[config.mk]
export PLATFORM = ihp-sg13g2
export DESIGN_NAME = yd_ram_arbiter
export DESIGN_NICKNAME = d
export VERILOG_FILES = /design/src/rtl/yd_ram_arbiter.sv
export SDC_FILE = /design/constraint.sdc
export NUM_CORES = 1
export LEC_CHECK = 0
export ABC_AREA = 1
export BUFFER_PORTS_ARGS = -buffer_cell sg13g2_buf_2
export CORE_MARGIN = 20
export CORE_UTILIZATION = 32
export DETAILED_ROUTE_END_ITERATION = 16
export GPL_TIMING_DRIVEN = 1
export PLACE_DENSITY = 0.82
export SETUP_SLACK_MARGIN = 0.05
export SLEW_MARGIN = 20
export SYNTH_ARGS = -nofsm -noshare
export SYNTH_HDL_FRONTEND = slang
export SYNTH_SLANG_ARGS = --single-unit
[constraint.sdc]
create_clock -name clk -period 1 [get_ports clk]
set_clock_uncertainty 0.1 [all_clocks]
set_input_delay 0.05 -clock clk [delete_from_list [all_inputs] [get_ports clk]]
set_output_delay 0.05 -clock clk [all_outputs]
set_load 0.005 [all_outputs]
[src/rtl/yd_ram_arbiter.sv]
// yd_ram_arbiter: shares the single-port data RAM between the Yduck core load/store
// port (m0) and the debug/loader port (m1). One RAM access is issued per cycle and
// read data comes back one cycle later to whichever master issued the read.
// m1 may lock the RAM for bursts. A starvation guard breaks the lock after
// MAX_WAIT refused m0 cycles, so the core always makes forward progress.
// Build option: define ARB_RR_EN to arbitrate round-robin in IDLE.
// Without it, m0 has fixed priority over m1.
module yd_ram_arbiter #(
  parameter int DW       = 16,
  parameter int RAM_AW   = 7,
  parameter int MAX_WAIT = 8
) (
  input  logic              clk,
  input  logic              rst,
  input  logic              m0_req,
  input  logic              m0_we,
  input  logic [RAM_AW-1:0] m0_addr,
  input  logic [DW-1:0]     m0_wdata,
  output logic              m0_gnt,
  output logic              m0_rvalid,
  output logic [DW-1:0]     m0_rdata,
  input  logic              m1_req,
  input  logic              m1_we,
  input  logic [RAM_AW-1:0] m1_addr,
  input  logic [DW-1:0]     m1_wdata,
  input  logic              m1_lock,
  output logic              m1_gnt,
  output logic              m1_rvalid,
  output logic [DW-1:0]     m1_rdata,
  output logic              ram_en,
  output logic              ram_we,
  output logic [RAM_AW-1:0] ram_addr,
  output logic [DW-1:0]     ram_wdata,
  input  logic [DW-1:0]     ram_rdata
);

  localparam int CW = $clog2(MAX_WAIT + 1);
  localparam logic [CW-1:0] MAX_CNT = CW'(MAX_WAIT);

  typedef enum logic {IDLE, LOCK1} state_t;

  state_t        state, state_next;
  logic [CW-1:0] wait_cnt, wait_cnt_next;
  logic          rd_pend, rd_owner;
  logic          guard, rd_issue;
`ifdef ARB_RR_EN
  logic          rr_last;
`endif

  // A saturated wait counter while idle means the lock was just broken for m0
  assign guard    = (wait_cnt == MAX_CNT);
  assign rd_issue = ram_en & ~ram_we;

  // Grant selection, lock tracking and starvation counting
  always_comb begin
    m0_gnt        = 1'b0;
    m1_gnt        = 1'b0;
    state_next    = state;
    wait_cnt_next = wait_cnt;
    case (state)
      IDLE: begin
`ifdef ARB_RR_EN
        if (m0_req && (guard || !m1_req || rr_last))
          m0_gnt = 1'b1;
        else if (m1_req)
          m1_gnt = 1'b1;
`else
        if (m0_req)
          m0_gnt = 1'b1;
        else if (m1_req)
          m1_gnt = 1'b1;
`endif
        if (guard)
          wait_cnt_next = '0;
        if (m1_gnt && m1_lock) begin
          state_next    = LOCK1;
          wait_cnt_next = '0;
        end
      end
      LOCK1: begin
        m1_gnt = m1_req;
        if (m0_req && (wait_cnt != MAX_CNT))
          wait_cnt_next = wait_cnt + CW'(1);
        if (!m1_req || !m1_lock || (m0_req && (wait_cnt_next == MAX_CNT)))
          state_next = IDLE;
      end
      default: state_next = IDLE;
    endcase
    if (m0_gnt)
      wait_cnt_next = '0;
    if (rst) begin
      m0_gnt = 1'b0;
      m1_gnt = 1'b0;
    end
  end

  // State, counter and read-return pipeline registers
  always_ff @(posedge clk) begin
    if (rst) begin
      state    <= IDLE;
      wait_cnt <= '0;
      rd_pend  <= 1'b0;
      rd_owner <= 1'b0;
    end else begin
      state    <= state_next;
      wait_cnt <= wait_cnt_next;
      rd_pend  <= rd_issue;
      if (rd_issue)
        rd_owner <= m1_gnt;
    end
  end

`ifdef ARB_RR_EN
  // Remember which master won last so a tie goes to the other one
  always_ff @(posedge clk) begin
    if (rst)
      rr_last <= 1'b1;
    else if (m0_gnt)
      rr_last <= 1'b0;
    else if (m1_gnt)
      rr_last <= 1'b1;
  end
`endif

  assign ram_en    = m0_gnt | m1_gnt;
  assign ram_we    = m1_gnt ? m1_we : (m0_gnt & m0_we);
  assign ram_addr  = m1_gnt ? m1_addr : m0_addr;
  assign ram_wdata = m1_gnt ? m1_wdata : m0_wdata;

  assign m0_rvalid = rd_pend & ~rd_owner & ~rst;
  assign m1_rvalid = rd_pend & rd_owner & ~rst;
  assign m0_rdata  = m0_rvalid ? ram_rdata : '0;
  assign m1_rdata  = m1_rvalid ? ram_rdata : '0;

endmodule

[ihp-sg13g2_excerpts/config.mk]
# Excerpt of ihp-sg13g2/config.mk
# A value set with ?= is a default, which the design's own settings replace.
export DONT_USE_CELLS += \
sg13g2_lgcp_1 \
sg13g2_sighold \
sg13g2_slgcp_1 \
sg13g2_dfrbp_2
export IO_PLACER_V ?= Metal2
export IO_PLACER_H ?= Metal3
export CORE_MARGIN ?= 17.5
export PLACE_DENSITY ?= 0.65
export MIN_ROUTING_LAYER    ?= Metal2
export MAX_ROUTING_LAYER    ?= Metal5
[ihp-sg13g2_excerpts/tech.lef]
# Excerpt of ihp-sg13g2/lef/sg13g2_tech.lef
LAYER Metal1
  TYPE ROUTING ;
  DIRECTION HORIZONTAL ;
  PITCH 0.42 ;
  WIDTH 0.16 ;
END Metal1
LAYER Metal2
  TYPE ROUTING ;
  DIRECTION VERTICAL ;
  PITCH 0.48 ;
  WIDTH 0.20 ;
END Metal2
LAYER Metal3
  TYPE ROUTING ;
  DIRECTION HORIZONTAL ;
  PITCH 0.42 ;
  WIDTH 0.20 ;
END Metal3
LAYER Metal4
  TYPE ROUTING ;
  DIRECTION VERTICAL ;
  PITCH 0.48 ;
  WIDTH 0.20 ;
END Metal4
LAYER Metal5
  TYPE ROUTING ;
  DIRECTION HORIZONTAL ;
  PITCH 0.42 ;
  WIDTH 0.20 ;
END Metal5
# Excerpt of ihp-sg13g2/lef/sg13g2_stdcell.lef
SITE CoreSite
  CLASS CORE ;
  SIZE 0.48 BY 3.78 ;
END CoreSite
[ihp-sg13g2_excerpts/setRC.tcl]
# Excerpt of ihp-sg13g2/setRC.tcl
# Resistance in kohm and capacitance in pF, per um of wire. Final timing uses extracted values instead.
set_layer_rc -layer Metal2 -resistance 2.53519E-03 -capacitance 1.69121E-04
set_layer_rc -layer Metal3 -resistance 1.54329E-03 -capacitance 1.82832E-04
set_layer_rc -layer Metal4 -resistance 6.31424E-04 -capacitance 1.66454E-04
set_layer_rc -layer Metal5 -resistance 6.84051E-04 -capacitance 8.57431E-05
set_wire_rc -signal -resistance 2.07259E-03 -capacitance 1.73072E-04
set_wire_rc -clock -resistance 2.48603E-03 -capacitance 1.44812E-04
[ihp-sg13g2_excerpts/cells.lib]
/* Excerpt of the cell library that the flow read, with its values unchanged. It holds, for a
   selection of cell families, the type with the most instances after synthesis (run 1). Some cells
   of the worst setup path after synthesis (run 1) are included. Delay tables are given for some
   arcs of that path, cut to the rows and columns near its slews and loads. Everything else is left
   out. */
/* ihp-sg13g2/lib/sg13g2_stdcell_typ_1p20V_25C.lib */
library (sg13g2_stdcell_typ_1p20V_25C) {
  delay_model : table_lookup;
  capacitive_load_unit (1,pf);
  leakage_power_unit : "1pW";
  time_unit : "1ns";
  voltage_unit : "1V";
  nom_temperature : 25;
  nom_voltage : 1.2;
  operating_conditions (sg13g2_stdcell_typ_1p20V_25C) {
    process : 1;
    temperature : 25;
    voltage : 1.2;
  }
  lu_table_template (TIMING_DELAY_7x7ds1) {
    variable_1 : input_net_transition;
    variable_2 : total_output_net_capacitance;
  }
  cell (sg13g2_a21oi_2) {
    area : 14.5152;
    pin (Y) {
      direction : "output";
      function : "!((A1*A2)+B1)";
      timing () {
        related_pin : "A1";
        timing_sense : negative_unate;
        timing_type : combinational;
        cell_rise (TIMING_DELAY_7x7ds1) {
          index_1 ("0.0186, 0.0966, 0.174");
          index_2 ("0.001, 0.0468");
          values ( \
            "0.0426892, 0.17852", \
            "0.0672979, 0.210893", \
            "0.0802396, 0.238021" \
          );
        }
      }
    }
    pin (A1) {
      direction : "input";
      capacitance : 0.00581304;
    }
    pin (A2) {
      direction : "input";
      capacitance : 0.00608028;
    }
    pin (B1) {
      direction : "input";
      capacitance : 0.00564011;
    }
  }
  cell (sg13g2_dfrbpq_1) {
    area : 48.9888;
    cell_leakage_power : 510.516;
    pin (Q) {
      direction : "output";
      function : "IQ";
      timing () {
        related_pin : "CLK";
        timing_sense : non_unate;
        timing_type : rising_edge;
        cell_rise (TIMING_DELAY_7x7ds1) {
          index_1 ("0.0186, 0.0966");
          index_2 ("0.0234, 0.039");
          values ( \
            "0.221556, 0.264872", \
            "0.259702, 0.303134" \
          );
        }
      }
    }
    pin (CLK) {
      direction : "input";
      capacitance : 0.00276968;
    }
    pin (D) {
      direction : "input";
      capacitance : 0.00141962;
    }
    pin (RESET_B) {
      direction : "input";
      capacitance : 0.00508666;
    }
    ff (IQ,IQN) {
      clear : "RESET_B'";
      clocked_on : "CLK";
      next_state : "D";
    }
  }
  cell (sg13g2_inv_1) {
    area : 5.4432;
    cell_leakage_power : 63.0032;
    pin (Y) {
      direction : "output";
      function : "!(A)";
    }
    pin (A) {
      direction : "input";
      capacitance : 0.00286745;
    }
  }
  cell (sg13g2_inv_4) {
    area : 10.8864;
    pin (Y) {
      direction : "output";
      function : "!(A)";
      timing () {
        related_pin : "A";
        timing_sense : negative_unate;
        timing_type : combinational;
        cell_fall (TIMING_DELAY_7x7ds1) {
          index_1 ("0.0966, 0.174");
          index_2 ("0.001, 0.0936");
          values ( \
            "0.0319803, 0.117677", \
            "0.0399339, 0.151627" \
          );
        }
      }
    }
    pin (A) {
      direction : "input";
      capacitance : 0.0112211;
    }
  }
  cell (sg13g2_mux2_1) {
    area : 18.144;
    cell_leakage_power : 246.339;
    pin (X) {
      direction : "output";
      function : "(!S*A0)+(S*A1)";
    }
    pin (A0) {
      direction : "input";
      capacitance : 0.00278055;
    }
    pin (A1) {
      direction : "input";
      capacitance : 0.00288461;
    }
    pin (S) {
      direction : "input";
      capacitance : 0.00505031;
    }
  }
  cell (sg13g2_nand2_1) {
    area : 7.2576;
    cell_leakage_power : 81.2456;
    pin (Y) {
      direction : "output";
      function : "!(A*B)";
    }
    pin (A) {
      direction : "input";
      capacitance : 0.00288593;
    }
    pin (B) {
      direction : "input";
      capacitance : 0.00297812;
    }
  }
  cell (sg13g2_nand2_2) {
    area : 10.8864;
    pin (Y) {
      direction : "output";
      function : "!(A*B)";
      timing () {
        related_pin : "A";
        timing_sense : negative_unate;
        timing_type : combinational;
        cell_fall (TIMING_DELAY_7x7ds1) {
          index_1 ("0.0186, 0.0966, 0.174, 0.3294, 0.6408");
          index_2 ("0.001, 0.0468, 0.078");
          values ( \
            "0.027759, 0.128487, 0.194985", \
            "0.0486642, 0.169885, 0.237191", \
            "0.0604594, 0.205843, 0.277278", \
            "0.0763355, 0.262417, 0.345925", \
            "0.099341, 0.346731, 0.452737" \
          );
        }
      }
    }
    pin (A) {
      direction : "input";
      capacitance : 0.00559162;
    }
    pin (B) {
      direction : "input";
      capacitance : 0.00571313;
    }
  }
  cell (sg13g2_nand3_1) {
    area : 9.072;
    pin (Y) {
      direction : "output";
      function : "!(A*B*C)";
      timing () {
        related_pin : "A";
        timing_sense : negative_unate;
        timing_type : combinational;
        cell_rise (TIMING_DELAY_7x7ds1) {
          index_1 ("0.0186, 0.0966");
          index_2 ("0.001, 0.0234");
          values ( \
            "0.0256186, 0.0893872", \
            "0.0492942, 0.132368" \
          );
        }
      }
    }
    pin (A) {
      direction : "input";
      capacitance : 0.00287977;
    }
    pin (B) {
      direction : "input";
      capacitance : 0.00300949;
    }
    pin (C) {
      direction : "input";
      capacitance : 0.00297917;
    }
  }
  cell (sg13g2_nor2_1) {
    area : 7.2576;
    cell_leakage_power : 82.9235;
    pin (Y) {
      direction : "output";
      function : "!(A+B)";
    }
    pin (A) {
      direction : "input";
      capacitance : 0.00304068;
    }
    pin (B) {
      direction : "input";
      capacitance : 0.00291906;
    }
  }
  cell (sg13g2_nor2_2) {
    area : 10.8864;
    pin (Y) {
      direction : "output";
      function : "!(A+B)";
      timing () {
        related_pin : "B";
        timing_sense : negative_unate;
        timing_type : combinational;
        cell_rise (TIMING_DELAY_7x7ds1) {
          index_1 ("0.0186, 0.0966");
          index_2 ("0.0234, 0.039, 0.0648, 0.108");
          values ( \
            "0.0993172, 0.144975, 0.219761, 0.344584", \
            "0.133242, 0.179925, 0.255235, 0.380412" \
          );
        }
      }
    }
    pin (A) {
      direction : "input";
      capacitance : 0.00580332;
    }
    pin (B) {
      direction : "input";
      capacitance : 0.00560432;
    }
  }
}
* Use of the excerpt's cells after synthesis (run 1)
** Instances and area
- nor2_1 :: number 39, total area 283.0 µm²
- inv_1 :: number 25, total area 136.1 µm²
- mux2_1 :: number 19, total area 344.7 µm²
- nand2_1 :: number 15, total area 108.9 µm²
- dfrbpq_1 :: number 7, total area 342.9 µm²
- nand3_1 :: number 6, total area 54.4 µm²
- nand2_2 :: number 4, total area 43.5 µm²
- a21oi_2 :: number 1, total area 14.5 µm²
- inv_4 :: number 1, total area 10.9 µm²
- nor2_2 :: number 1, total area 10.9 µm²
- other types (10) :: number 22, total area 283.0 µm²
- total :: number 140, total area 1633.0 µm²

* Slew, load and delay along the worst setup path after synthesis (run 1)
No wires, ideal clock.
** Launch
- Path kind :: register to register
- Clock arrival at the launching flip-flop :: 0.0000 ns
** Arcs
- dfrbpq_1 :: pins CLK -> Q, edges rise -> rise, slew at the input 0.0000 ns, output load 0.0268 pF, arc delay 0.2220 ns, output arrival 0.2220 ns
- inv_4 :: pins A -> Y, edges rise -> fall, slew at the input 0.1168 ns, output load 0.0086 pF, arc delay 0.0416 ns, output arrival 0.2636 ns
- nand2_2 :: pins A -> Y, edges fall -> rise, slew at the input 0.0285 ns, output load 0.0117 pF, arc delay 0.0389 ns, output arrival 0.3025 ns
- nand2_2 :: pins A -> Y, edges rise -> fall, slew at the input 0.0352 ns, output load 0.0167 pF, arc delay 0.0682 ns, output arrival 0.3707 ns
- nor2_2 :: pins B -> Y, edges fall -> rise, slew at the input 0.0632 ns, output load 0.0466 pF, arc delay 0.1870 ns, output arrival 0.5577 ns
- nand2_2 :: pins A -> Y, edges rise -> fall, slew at the input 0.2080 ns, output load 0.0085 pF, arc delay 0.0893 ns, output arrival 0.6470 ns
- nand3_1 :: pins A -> Y, edges fall -> rise, slew at the input 0.0677 ns, output load 0.0086 pF, arc delay 0.0663 ns, output arrival 0.7133 ns
- nand2_2 :: pins A -> Y, edges rise -> fall, slew at the input 0.0630 ns, output load 0.0059 pF, arc delay 0.0516 ns, output arrival 0.7649 ns
- a21oi_2 :: pins A1 -> Y, edges fall -> rise, slew at the input 0.0381 ns, output load 0.0014 pF, arc delay 0.0501 ns, output arrival 0.8150 ns
** At the end point
- Arrival time :: 0.8150 ns
- Required time :: 0.7782 ns
- Setup slack :: -0.0368 ns

==> results of run 1 <==
-- sequential cells by signal (all words and copies together), names as in the netlist --
signal	cells
wait_cnt	4
rd_owner	1
rd_pend	1
state	1
-- power by group through the flow --
stage	registers, µW	clock network (µW)	logic (µW)
floorplan	393	0	120
detailed placement	393	0	316
finish	389	182	352
global placement	393	0	305
global route	390	193	380
CTS	389	183	344
-- kinds of logic (layout without fill, tap and decap cells) --
kind of cell	count (synthesis)	in the layout	share of synthesized area, %
AND/OR/NAND/NOR	69	69	32.9
buffers and inverters	30	188	12.8
multiplexers	23	23	26.0
AO/OA/AOI/OAI	7	7	4.22
flip-flops	7	7	21.0
XOR/XNOR	3	3	2.67
other	1	7	0.444
-- worst min path at each step --
stage	cells after the start	slack, ns	end	startpoint
after floorplan	1	-0.0001	rd_owner	rst
after global placement	2	0.1	rd_owner	rst
after detailed placement	2	0.10	rd_owner	rst
after CTS	5	0.04	state	m1_lock
after global routing	5	0.07	state	m1_lock
final	5	0.05	state	m1_lock
-- Yosys cell counts (all sizes together) --
master  count  area, µm²
nand2      19        152
nor2       40        294
xor2        1       14.5
mux2       23        425
nand2b      1       9.07
inv        26        147
tiehi       1       7.26
buf         4       61.7
xnor2       2       29.0
dfrbpq      7        343
nand3       6       54.4
nor3        2       18.1
nor2b       1       9.07
a21oi       7       68.9
-- per-stage QoR --
stage	area [µm²]	instances
after floorplan	1680	146
after global placement	2940	287
after detailed placement	2940	287
after CTS	3190	305
after global routing	3260	304
final	3260	304
-- worst max-delay path, delay by kind of cell (launching register included) --
family / cells / cell delay [ns]
buffers and inverters: 4 / 0.29
flip-flops: 1 / 0.20
AND/OR/NAND/NOR: 3 / 0.19
multiplexers: 1 / 0.18
-- timing repair --
| action | 4_1_cts | 5_1_grt |
|---|---|---|
| hold buffers | 1 | 0 |
| gates cloned | 0 | 0 |
| gates resized for setup | 14 | 17 |
| setup endpoints to repair | 58 | 65 |
| hold endpoints to repair | 2 | 0 |
| setup buffers | 16 | 2 |
| pin swaps | 5 | 3 |
-- routing by layer --
metal,track usage [%],vias to the layer above,wire length [µm],part of all wire [%]
Metal5,0,-,12,0.16
Metal1,-,757,-,-
Metal4,0.197,4,194,2.5
Metal3,7.56,45,1730,22
Metal2,29.0,636,5770,75
-- layout make-up --
class | instances | area (µm²)
flip-flops and latches | 7 | 347
inverters | 26 | 149
repair buffers | 158 | 1540
fillers | 263 | 1570
multi-input cells | 102 | 1120
tie cells | 7 | 50.8
clock inverters | 1 | 5.44
clock buffers | 3 | 43.5
==> results.sh, run 1 <==
export IMPL_status="finished, violations left"
export IMPL_violations="setup timing"
export IMPL_crit_type="flip-flop to output pin"
export IMPL_ctsLongestPathBuffers=2
export IMPL_crit_path_frequent_cell="nand2_2"
export IMPL_slowest_delay_ns=0.20
export IMPL_core_mm2=0.00483
export IMPL_ff2ff_path_depth=10
export IMPL_r2r_end="rd_owner"
export IMPL_crit_chain="inv_4 -> nand2_2 -> nand2_2 -> nor2_2 -> buf_8 -> buf_16 -> mux2_2 -> buf_2"
export IMPL_hold_slack_ns=0.0493
export IMPL_synth_area_mm2=0.00163
export IMPL_rows=18
export IMPL_critPathMaxFanout=8
export IMPL_finalCritPeriodShare_pct=118
export IMPL_wire_per_inst_um=25.4
export IMPL_hp_class="primary input to flip-flop"
export IMPL_ant_nets=0
export IMPL_r2r_start="state"
export IMPL_rrSetupSlack_ns=-0.10
export IMPL_cts_tree="done"
export IMPL_hold_viol_final=0
export IMPL_swShare_pct=22.9
export IMPL_required_ns=0.85
export IMPL_post_route_drc_count=0
export IMPL_crit_slowest_cell="dfrbpq_2"
export IMPL_tightest_slew_ns=0.156
export IMPL_die_area_mm2=0.0124
export IMPL_synthCells=140
export IMPL_ir_worst_vdd_v=0.00886
export IMPL_final_max_slew_viol_count=0
export IMPL_firstDrtPassIters=4
export IMPL_p_leak_uw=0.125
export IMPL_dpl_hpwl_um=6630
export IMPL_power_uw=923
export IMPL_finalSetupTns_ns=-4.12
export IMPL_setup_violations=32
export IMPL_final_cell_mix="135 x buf_2, 35 x nor2_1, 25 x inv_1"
export IMPL_powerDensity_mw_per_mm2=283
export IMPL_die_w_um=111
export IMPL_pre_cts_ws_ns=-0.00133
export IMPL_cap_violations=0
export IMPL_period_needed_ns=1.18
export IMPL_initial_core_util_pct=33.8
export IMPL_path_clk_slew_ns=0.03
export IMPL_port_buffers=129
export IMPL_synthToLayoutAreaGrowth_pct=99.6
export IMPL_cts_root_buffer="buf_4"
export IMPL_cp_arrival_ns=1.03
export IMPL_drt_wl_total_um=7710
export IMPL_vias_per_cell=4.74
export IMPL_slew_headroom_pct=93.8
export IMPL_startpoint="state"
export IMPL_clock_power_share_pct=19.7
export IMPL_io_pin_count=130
export IMPL_die_h_um=111
export IMPL_antenna_found_initial=0
export IMPL_overflow=0
export IMPL_synth_distinct_cells=20
export IMPL_place_congestion=0.526
export IMPL_finish_utilization_pct=67.4
export IMPL_ys_ff_latch=7
export IMPL_max_freq_ghz=0.845
export IMPL_insertion_delay_ns=0.16
export IMPL_ys_warn_count=1
export IMPL_power_frac_comb_pct=38.1
export IMPL_switching_power_uw=211
export IMPL_cp_start_kind="flip-flop"
export IMPL_grt_pass1_wl_um=11000
export IMPL_yosysSeqAreaShare_pct=21.0
export IMPL_synth_area_per_cell_um2=11.7
export IMPL_p_int_uw=712
export IMPL_drt_iter0_drc=86
export IMPL_drv_fanout=0
export IMPL_cp_end_kind="output pin"
export IMPL_setup_slack_ns=-0.184
export IMPL_htreeDepth=1
export IMPL_antenna_cells=0
export IMPL_grt_max_degree=9
export IMPL_grt_pass1_vias=1426
export IMPL_cts_buffers=3
export IMPL_nWellTaps=0
export IMPL_vias=1442
export IMPL_drive_gt1_share_pct=56.6
export IMPL_seqPwrFrac_pct=42.2
export IMPL_endpoint="ram_addr[1]"
export IMPL_nNetsFinal=374
export IMPL_final_common_cell="buf_2"
export IMPL_grt_util_all_layers_pct=8.43
export IMPL_rsz0062_at_grt="yes"
export IMPL_clock_sinks=7
No activity file was read; power rests on OpenSTA's default activity.
==> run 2, diff against run 1 <==
Settings changed: PLACE_DENSITY 0.82 to 0.81.
==> run 2 against run 1 <==
  * Total power increased by 0.64%
  * Final cell count up 1.3%
  * Critical path type unchanged
  * Critical path depth unchanged
  * The flow still finishes with violations (setup timing)
  * Worst hold slack better by 0.015 ns
==> results.sh, run 2 (same netlist as run 1, synthesis figures left out) <==
export IMPL_die_w_um=111
export IMPL_grt_util_all_layers_pct=8.30
export IMPL_post_route_drc_count=0
export IMPL_finalCritPeriodShare_pct=118
export IMPL_overflow=0
export IMPL_hp_class="primary input to flip-flop"
export IMPL_hold_viol_final=0
export IMPL_cp_end_kind="output pin"
export IMPL_drive_gt1_share_pct=54.5
export IMPL_holdBufCountCts=0
export IMPL_antenna_cells=0
export IMPL_max_freq_ghz=0.848
export IMPL_final_cell_mix="133 x buf_2, 36 x nor2_1, 25 x inv_1"
export IMPL_required_ns=0.85
export IMPL_vias_per_cell=4.81
export IMPL_grt_pass1_wl_um=10800
export IMPL_rows=18
export IMPL_ant_nets=0
export IMPL_core_mm2=0.00483
export IMPL_slew_headroom_pct=93.4
export IMPL_largest_reg_flops=4
export IMPL_cap_violations=0
export IMPL_cts_root_buffer="buf_4"
export IMPL_port_buffers=129
export IMPL_grt_pass1_vias=1359
export IMPL_final_max_slew_viol_count=0
export IMPL_cts_buffers=3
export IMPL_drt_iter0_drc=91
export IMPL_io_pin_count=130
export IMPL_firstDrtPassIters=4
export IMPL_setup_violations=31
export IMPL_cts_tree="done"
export IMPL_grt_max_degree=9
export IMPL_antenna_found_initial=0
export IMPL_pre_cts_ws_ns=-0.0126
export IMPL_htreeDepth=1
export IMPL_powerDensity_mw_per_mm2=282
export IMPL_p_leak_uw=0.124
export IMPL_final_area_mm2=0.00329
export IMPL_drv_fanout=0
export IMPL_critPathMaxFanout=8
export IMPL_path_clk_slew_ns=0.04
export IMPL_initial_core_util_pct=33.8
export IMPL_placed_area_mm2=0.00298
export IMPL_status="finished, violations left"
export IMPL_ctsLongestPathBuffers=2
export IMPL_regMostFlops="wait_cnt"
export IMPL_nWellTaps=0
export IMPL_final_common_cell="buf_2"
export IMPL_crit_type="flip-flop to output pin"
export IMPL_die_h_um=111
export IMPL_place_congestion=0.593
export IMPL_rsz0062_at_grt="yes"
export IMPL_drt_wl_total_um=8090
export IMPL_violations="setup timing"
export IMPL_period_needed_ns=1.18
export IMPL_synthToLayoutAreaGrowth_pct=102
export IMPL_clock_sinks=7
export IMPL_die_area_mm2=0.0124
export IMPL_cp_arrival_ns=1.03
export IMPL_tightest_slew_ns=0.166
export IMPL_ir_worst_vdd_v=0.00909
export IMPL_insertion_delay_ns=0.16
export IMPL_cp_start_kind="flip-flop"
export IMPL_wire_per_inst_um=26.3
export IMPL_nNetsFinal=378
export IMPL_dpl_hpwl_um=6710
export IMPL_setup_slack_ns=-0.179
export IMPL_vias=1480
[run 2: cell types whose count changed in the layout (fill, tap and decap cells not counted), sizes merged]
| cell | delta |
|---|---|
| buf | +5 |
| dlygate4sd3 | -1 |
[run 2: per-layer routing]
layer   GRT usage (%)  up-vias  wire length (µm)
Metal5              0        -                 0
Metal4          0.157        0               326
Metal3           10.7       53              3030
Metal2           24.2      657              4730
Metal1              -      770                 -
[run 2: timing repair]
action / in CTS / in global routing
setup endpoints to repair: 53 / 59
pin swaps: 2 / 9
resized for setup: 12 / 12
setup buffers: 10 / 8
[run 2: final timing paths]
| path | slack [ns] | depth (start not counted) | startpoint | end |
|---|---|---|---|---|
| hold reg to reg | 0.23 | 2 | rd_owner | rd_owner |
| hold / removal | 0.06 | 3 | rst | rd_owner |
| setup / recovery | -0.18 | 8 | state | ram_wdata[3] |
| setup reg to reg | -0.10 | 10 | state | rd_pend |
[run 2: report_power, final]
part | internal, µW | switching, µW
clock network | 113 | 69.2
logic | 213 | 145
registers | 386 | 2.59
total | 712 | 217
[run 2: metrics by stage]
| stage | util (%) | total power, µW | hold WS, ns | std cells | setup TNS (ns) |
|---|---|---|---|---|---|
| 2_1_floorplan | - | 512 | -0.000103 | 146 | -0.00721 |
| 3_3_place_gp | 61.7 | 705 | 0.192 | 288 | 0 |
| 3_5_place_dp | 61.7 | 715 | 0.194 | 288 | -0.0452 |
| 4_1_cts | 66.1 | 913 | 0.0359 | 302 | -3.21 |
| 5_1_grt | 68.1 | 972 | 0.0596 | 308 | -6.44 |
| 6_report | 68.1 | 929 | 0.0641 | 308 | -3.85 |
[run 2: final cells by class]
class	count	area, µm²
Inverter	26	152
Sequential cell	7	345
Clock inverter	1	5.44
Timing Repair Buffer	162	1580
Multi-Input combinational cell	102	1120
Fill cell	255	1540
Clock buffer	3	43.5
Tie cell	7	50.8
[run 2: worst max-delay path, stage by stage (launching register included)]
cell	delay, ns
dfrbpq_2	0.21
inv_4	0.03
nand2_2	0.04
nand2_2	0.06
nor2_2	0.10
buf_8	0.11
buf_16	0.08
mux2_1	0.16
buf_2	0.08
==> run 3, diff against run 2 <==
Settings changed: PLACE_DENSITY 0.81 to 0.85.
==> run 3 against run 2 <==
  * The run still ends with setup timing unresolved
  * Sequential power about the same
  * Routed wire length rose by 0.17%
  * Die area stayed put
  * Maximum frequency rose by 0.94%
  * Clock power about the same
  * Utilization fell by 0.60 points
  * Largest power group unchanged
==> results.sh, run 3 (same netlist as run 1, synthesis figures left out) <==
export IMPL_drt_wl_total_um=8100
export IMPL_fillCellCount=243
export IMPL_pre_cts_ws_ns=0.000292
export IMPL_cts_root_buffer="buf_4"
export IMPL_path_clk_slew_ns=0.04
export IMPL_rrSetupSlack_ns=-0.07
export IMPL_grt_max_degree=9
export IMPL_grt_pass1_vias=1454
export IMPL_cp_end_kind="output pin"
export IMPL_drt_iter0_drc=136
export IMPL_hp_class="primary input to flip-flop"
export IMPL_grt_pass1_wl_um=11000
export IMPL_initial_core_util_pct=33.8
export IMPL_final_common_cell="buf_2"
export IMPL_multi_input_area_mm2=0.00110
export IMPL_regMostFlops="wait_cnt"
export IMPL_ant_nets=0
export IMPL_cap_violations=0
export IMPL_antenna_cells=0
export IMPL_drive_gt1_share_pct=53.7
export IMPL_seqCellArea_um2=347
export IMPL_crit_type="flip-flop to output pin"
export IMPL_insertion_delay_ns=0.16
export IMPL_fin_cells=307
export IMPL_post_route_drc_count=0
export IMPL_period_needed_ns=1.17
export IMPL_cts_buffers=3
export IMPL_core_mm2=0.00483
export IMPL_violations="setup timing"
export IMPL_cp_top_family="buffers and inverters"
export IMPL_placed_area_mm2=0.00296
export IMPL_cp_start_kind="flip-flop"
export IMPL_io_pin_count=130
export IMPL_dpl_hpwl_um=6240
export IMPL_required_ns=0.85
export IMPL_nNetsFinal=377
export IMPL_die_area_mm2=0.0124
export IMPL_critPathMaxFanout=8
export IMPL_cts_tree="done"
export IMPL_p_leak_uw=0.128
export IMPL_overflow=0
export IMPL_drv_fanout=0
export IMPL_status="finished, violations left"
export IMPL_cp_arrival_ns=1.02
export IMPL_nWellTaps=0
export IMPL_crit_path_frequent_cell="nand2_2"
export IMPL_largest_reg_flops=4
export IMPL_htreeDepth=1
export IMPL_setup_slack_ns=-0.168
export IMPL_crit_slowest_cell="dfrbpq_2"
export IMPL_vias=1527
export IMPL_final_cell_mix="133 x buf_2, 37 x nor2_1, 25 x inv_1"
export IMPL_final_area_mm2=0.00326
export IMPL_rsz0062_at_grt="yes"
export IMPL_dpl_cell_count=287
export IMPL_final_max_slew_viol_count=0
export IMPL_tightest_slew_ns=0.176
export IMPL_hold_viol_final=0
export IMPL_synthToLayoutAreaGrowth_pct=99.9
export IMPL_powerDensity_mw_per_mm2=285
export IMPL_port_buffers=129
export IMPL_crit_chain="inv_4 -> nand2_2 -> nand2_2 -> nor2_2 -> buf_8 -> buf_16 -> mux2_2 -> buf_2"
export IMPL_slowest_delay_ns=0.20
export IMPL_clock_sinks=7
export IMPL_antenna_found_initial=0
export IMPL_vias_per_cell=4.97
export IMPL_max_freq_ghz=0.856
export IMPL_die_w_um=111
export IMPL_finalCritPeriodShare_pct=117
export IMPL_firstDrtPassIters=4
export IMPL_critPathBufInv=4
export IMPL_ir_worst_vdd_v=0.00560
export IMPL_place_congestion=0.531
export IMPL_ctsLongestPathBuffers=2
export IMPL_setup_violations=29
export IMPL_slew_headroom_pct=93.0
export IMPL_wire_per_inst_um=26.4
export IMPL_die_h_um=111
export IMPL_grt_util_all_layers_pct=8.39
export IMPL_rows=18
==> run 3: final cells by class <==
cell class	count	share of cell area, %
repair buffers	161	47.9
multi-input cells	102	33.8
flip-flops and latches	7	10.6
inverters	26	4.67
tie cells	7	1.56
clock buffers	3	1.33
clock inverters	1	0.167
==> run 3: metal layers <==
metal / part of all wire [%] / global-route usage (%) / wire length, µm / vias up
Metal1: - / - / - / 765
Metal2: 70 / 28.1 / 5660 / 692
Metal3: 25 / 7.97 / 1990 / 70
Metal4: 5.6 / 0.432 / 453 / 0
Metal5: 0 / 0 / 0 / -
==> run 3: path summary, 6_finish.rpt <==
kind               startpoint       endpoint  cells after the start
setup reg to reg        state       rd_owner                     10
setup / recovery        state  ram_wdata[15]                      8
hold reg to reg   wait_cnt[3]    wait_cnt[3]                      2
hold / removal          m1_we        rd_pend                      4
==> run 3: tightest hold or removal path: cells and delay by family <==
kind                   cells  cell delay [ns]
and+or+nand+nor            2             0.12
buffers and inverters      2             0.09
==> run 3: power breakdown <==
group          switching, µW  internal [µW]
clock                   70.2            113
sequential              2.60            387
combinational            145            213
==> run 3: timing repair <==
item,4_1_cts,5_1_grt
resized for setup,14,9
hold endpoints to repair,2,0
hold buffers,1,0
pin swaps,4,3
setup buffers,14,3
endpoints found under the setup margin,55,60
==> run 3: stage by stage <==
stage          hold WS, ns  setup TNS, ns  util [%]  total power, µW
6_report            0.0267          -3.76      67.5              930
2_1_floorplan    -0.000103       -0.00721         -              512
3_3_place_gp        0.0987              0      61.2              701
4_1_cts             0.0265          -2.65      66.1              908
5_1_grt             0.0492          -6.36      67.5              967
3_5_place_dp        0.0994              0      61.2              706
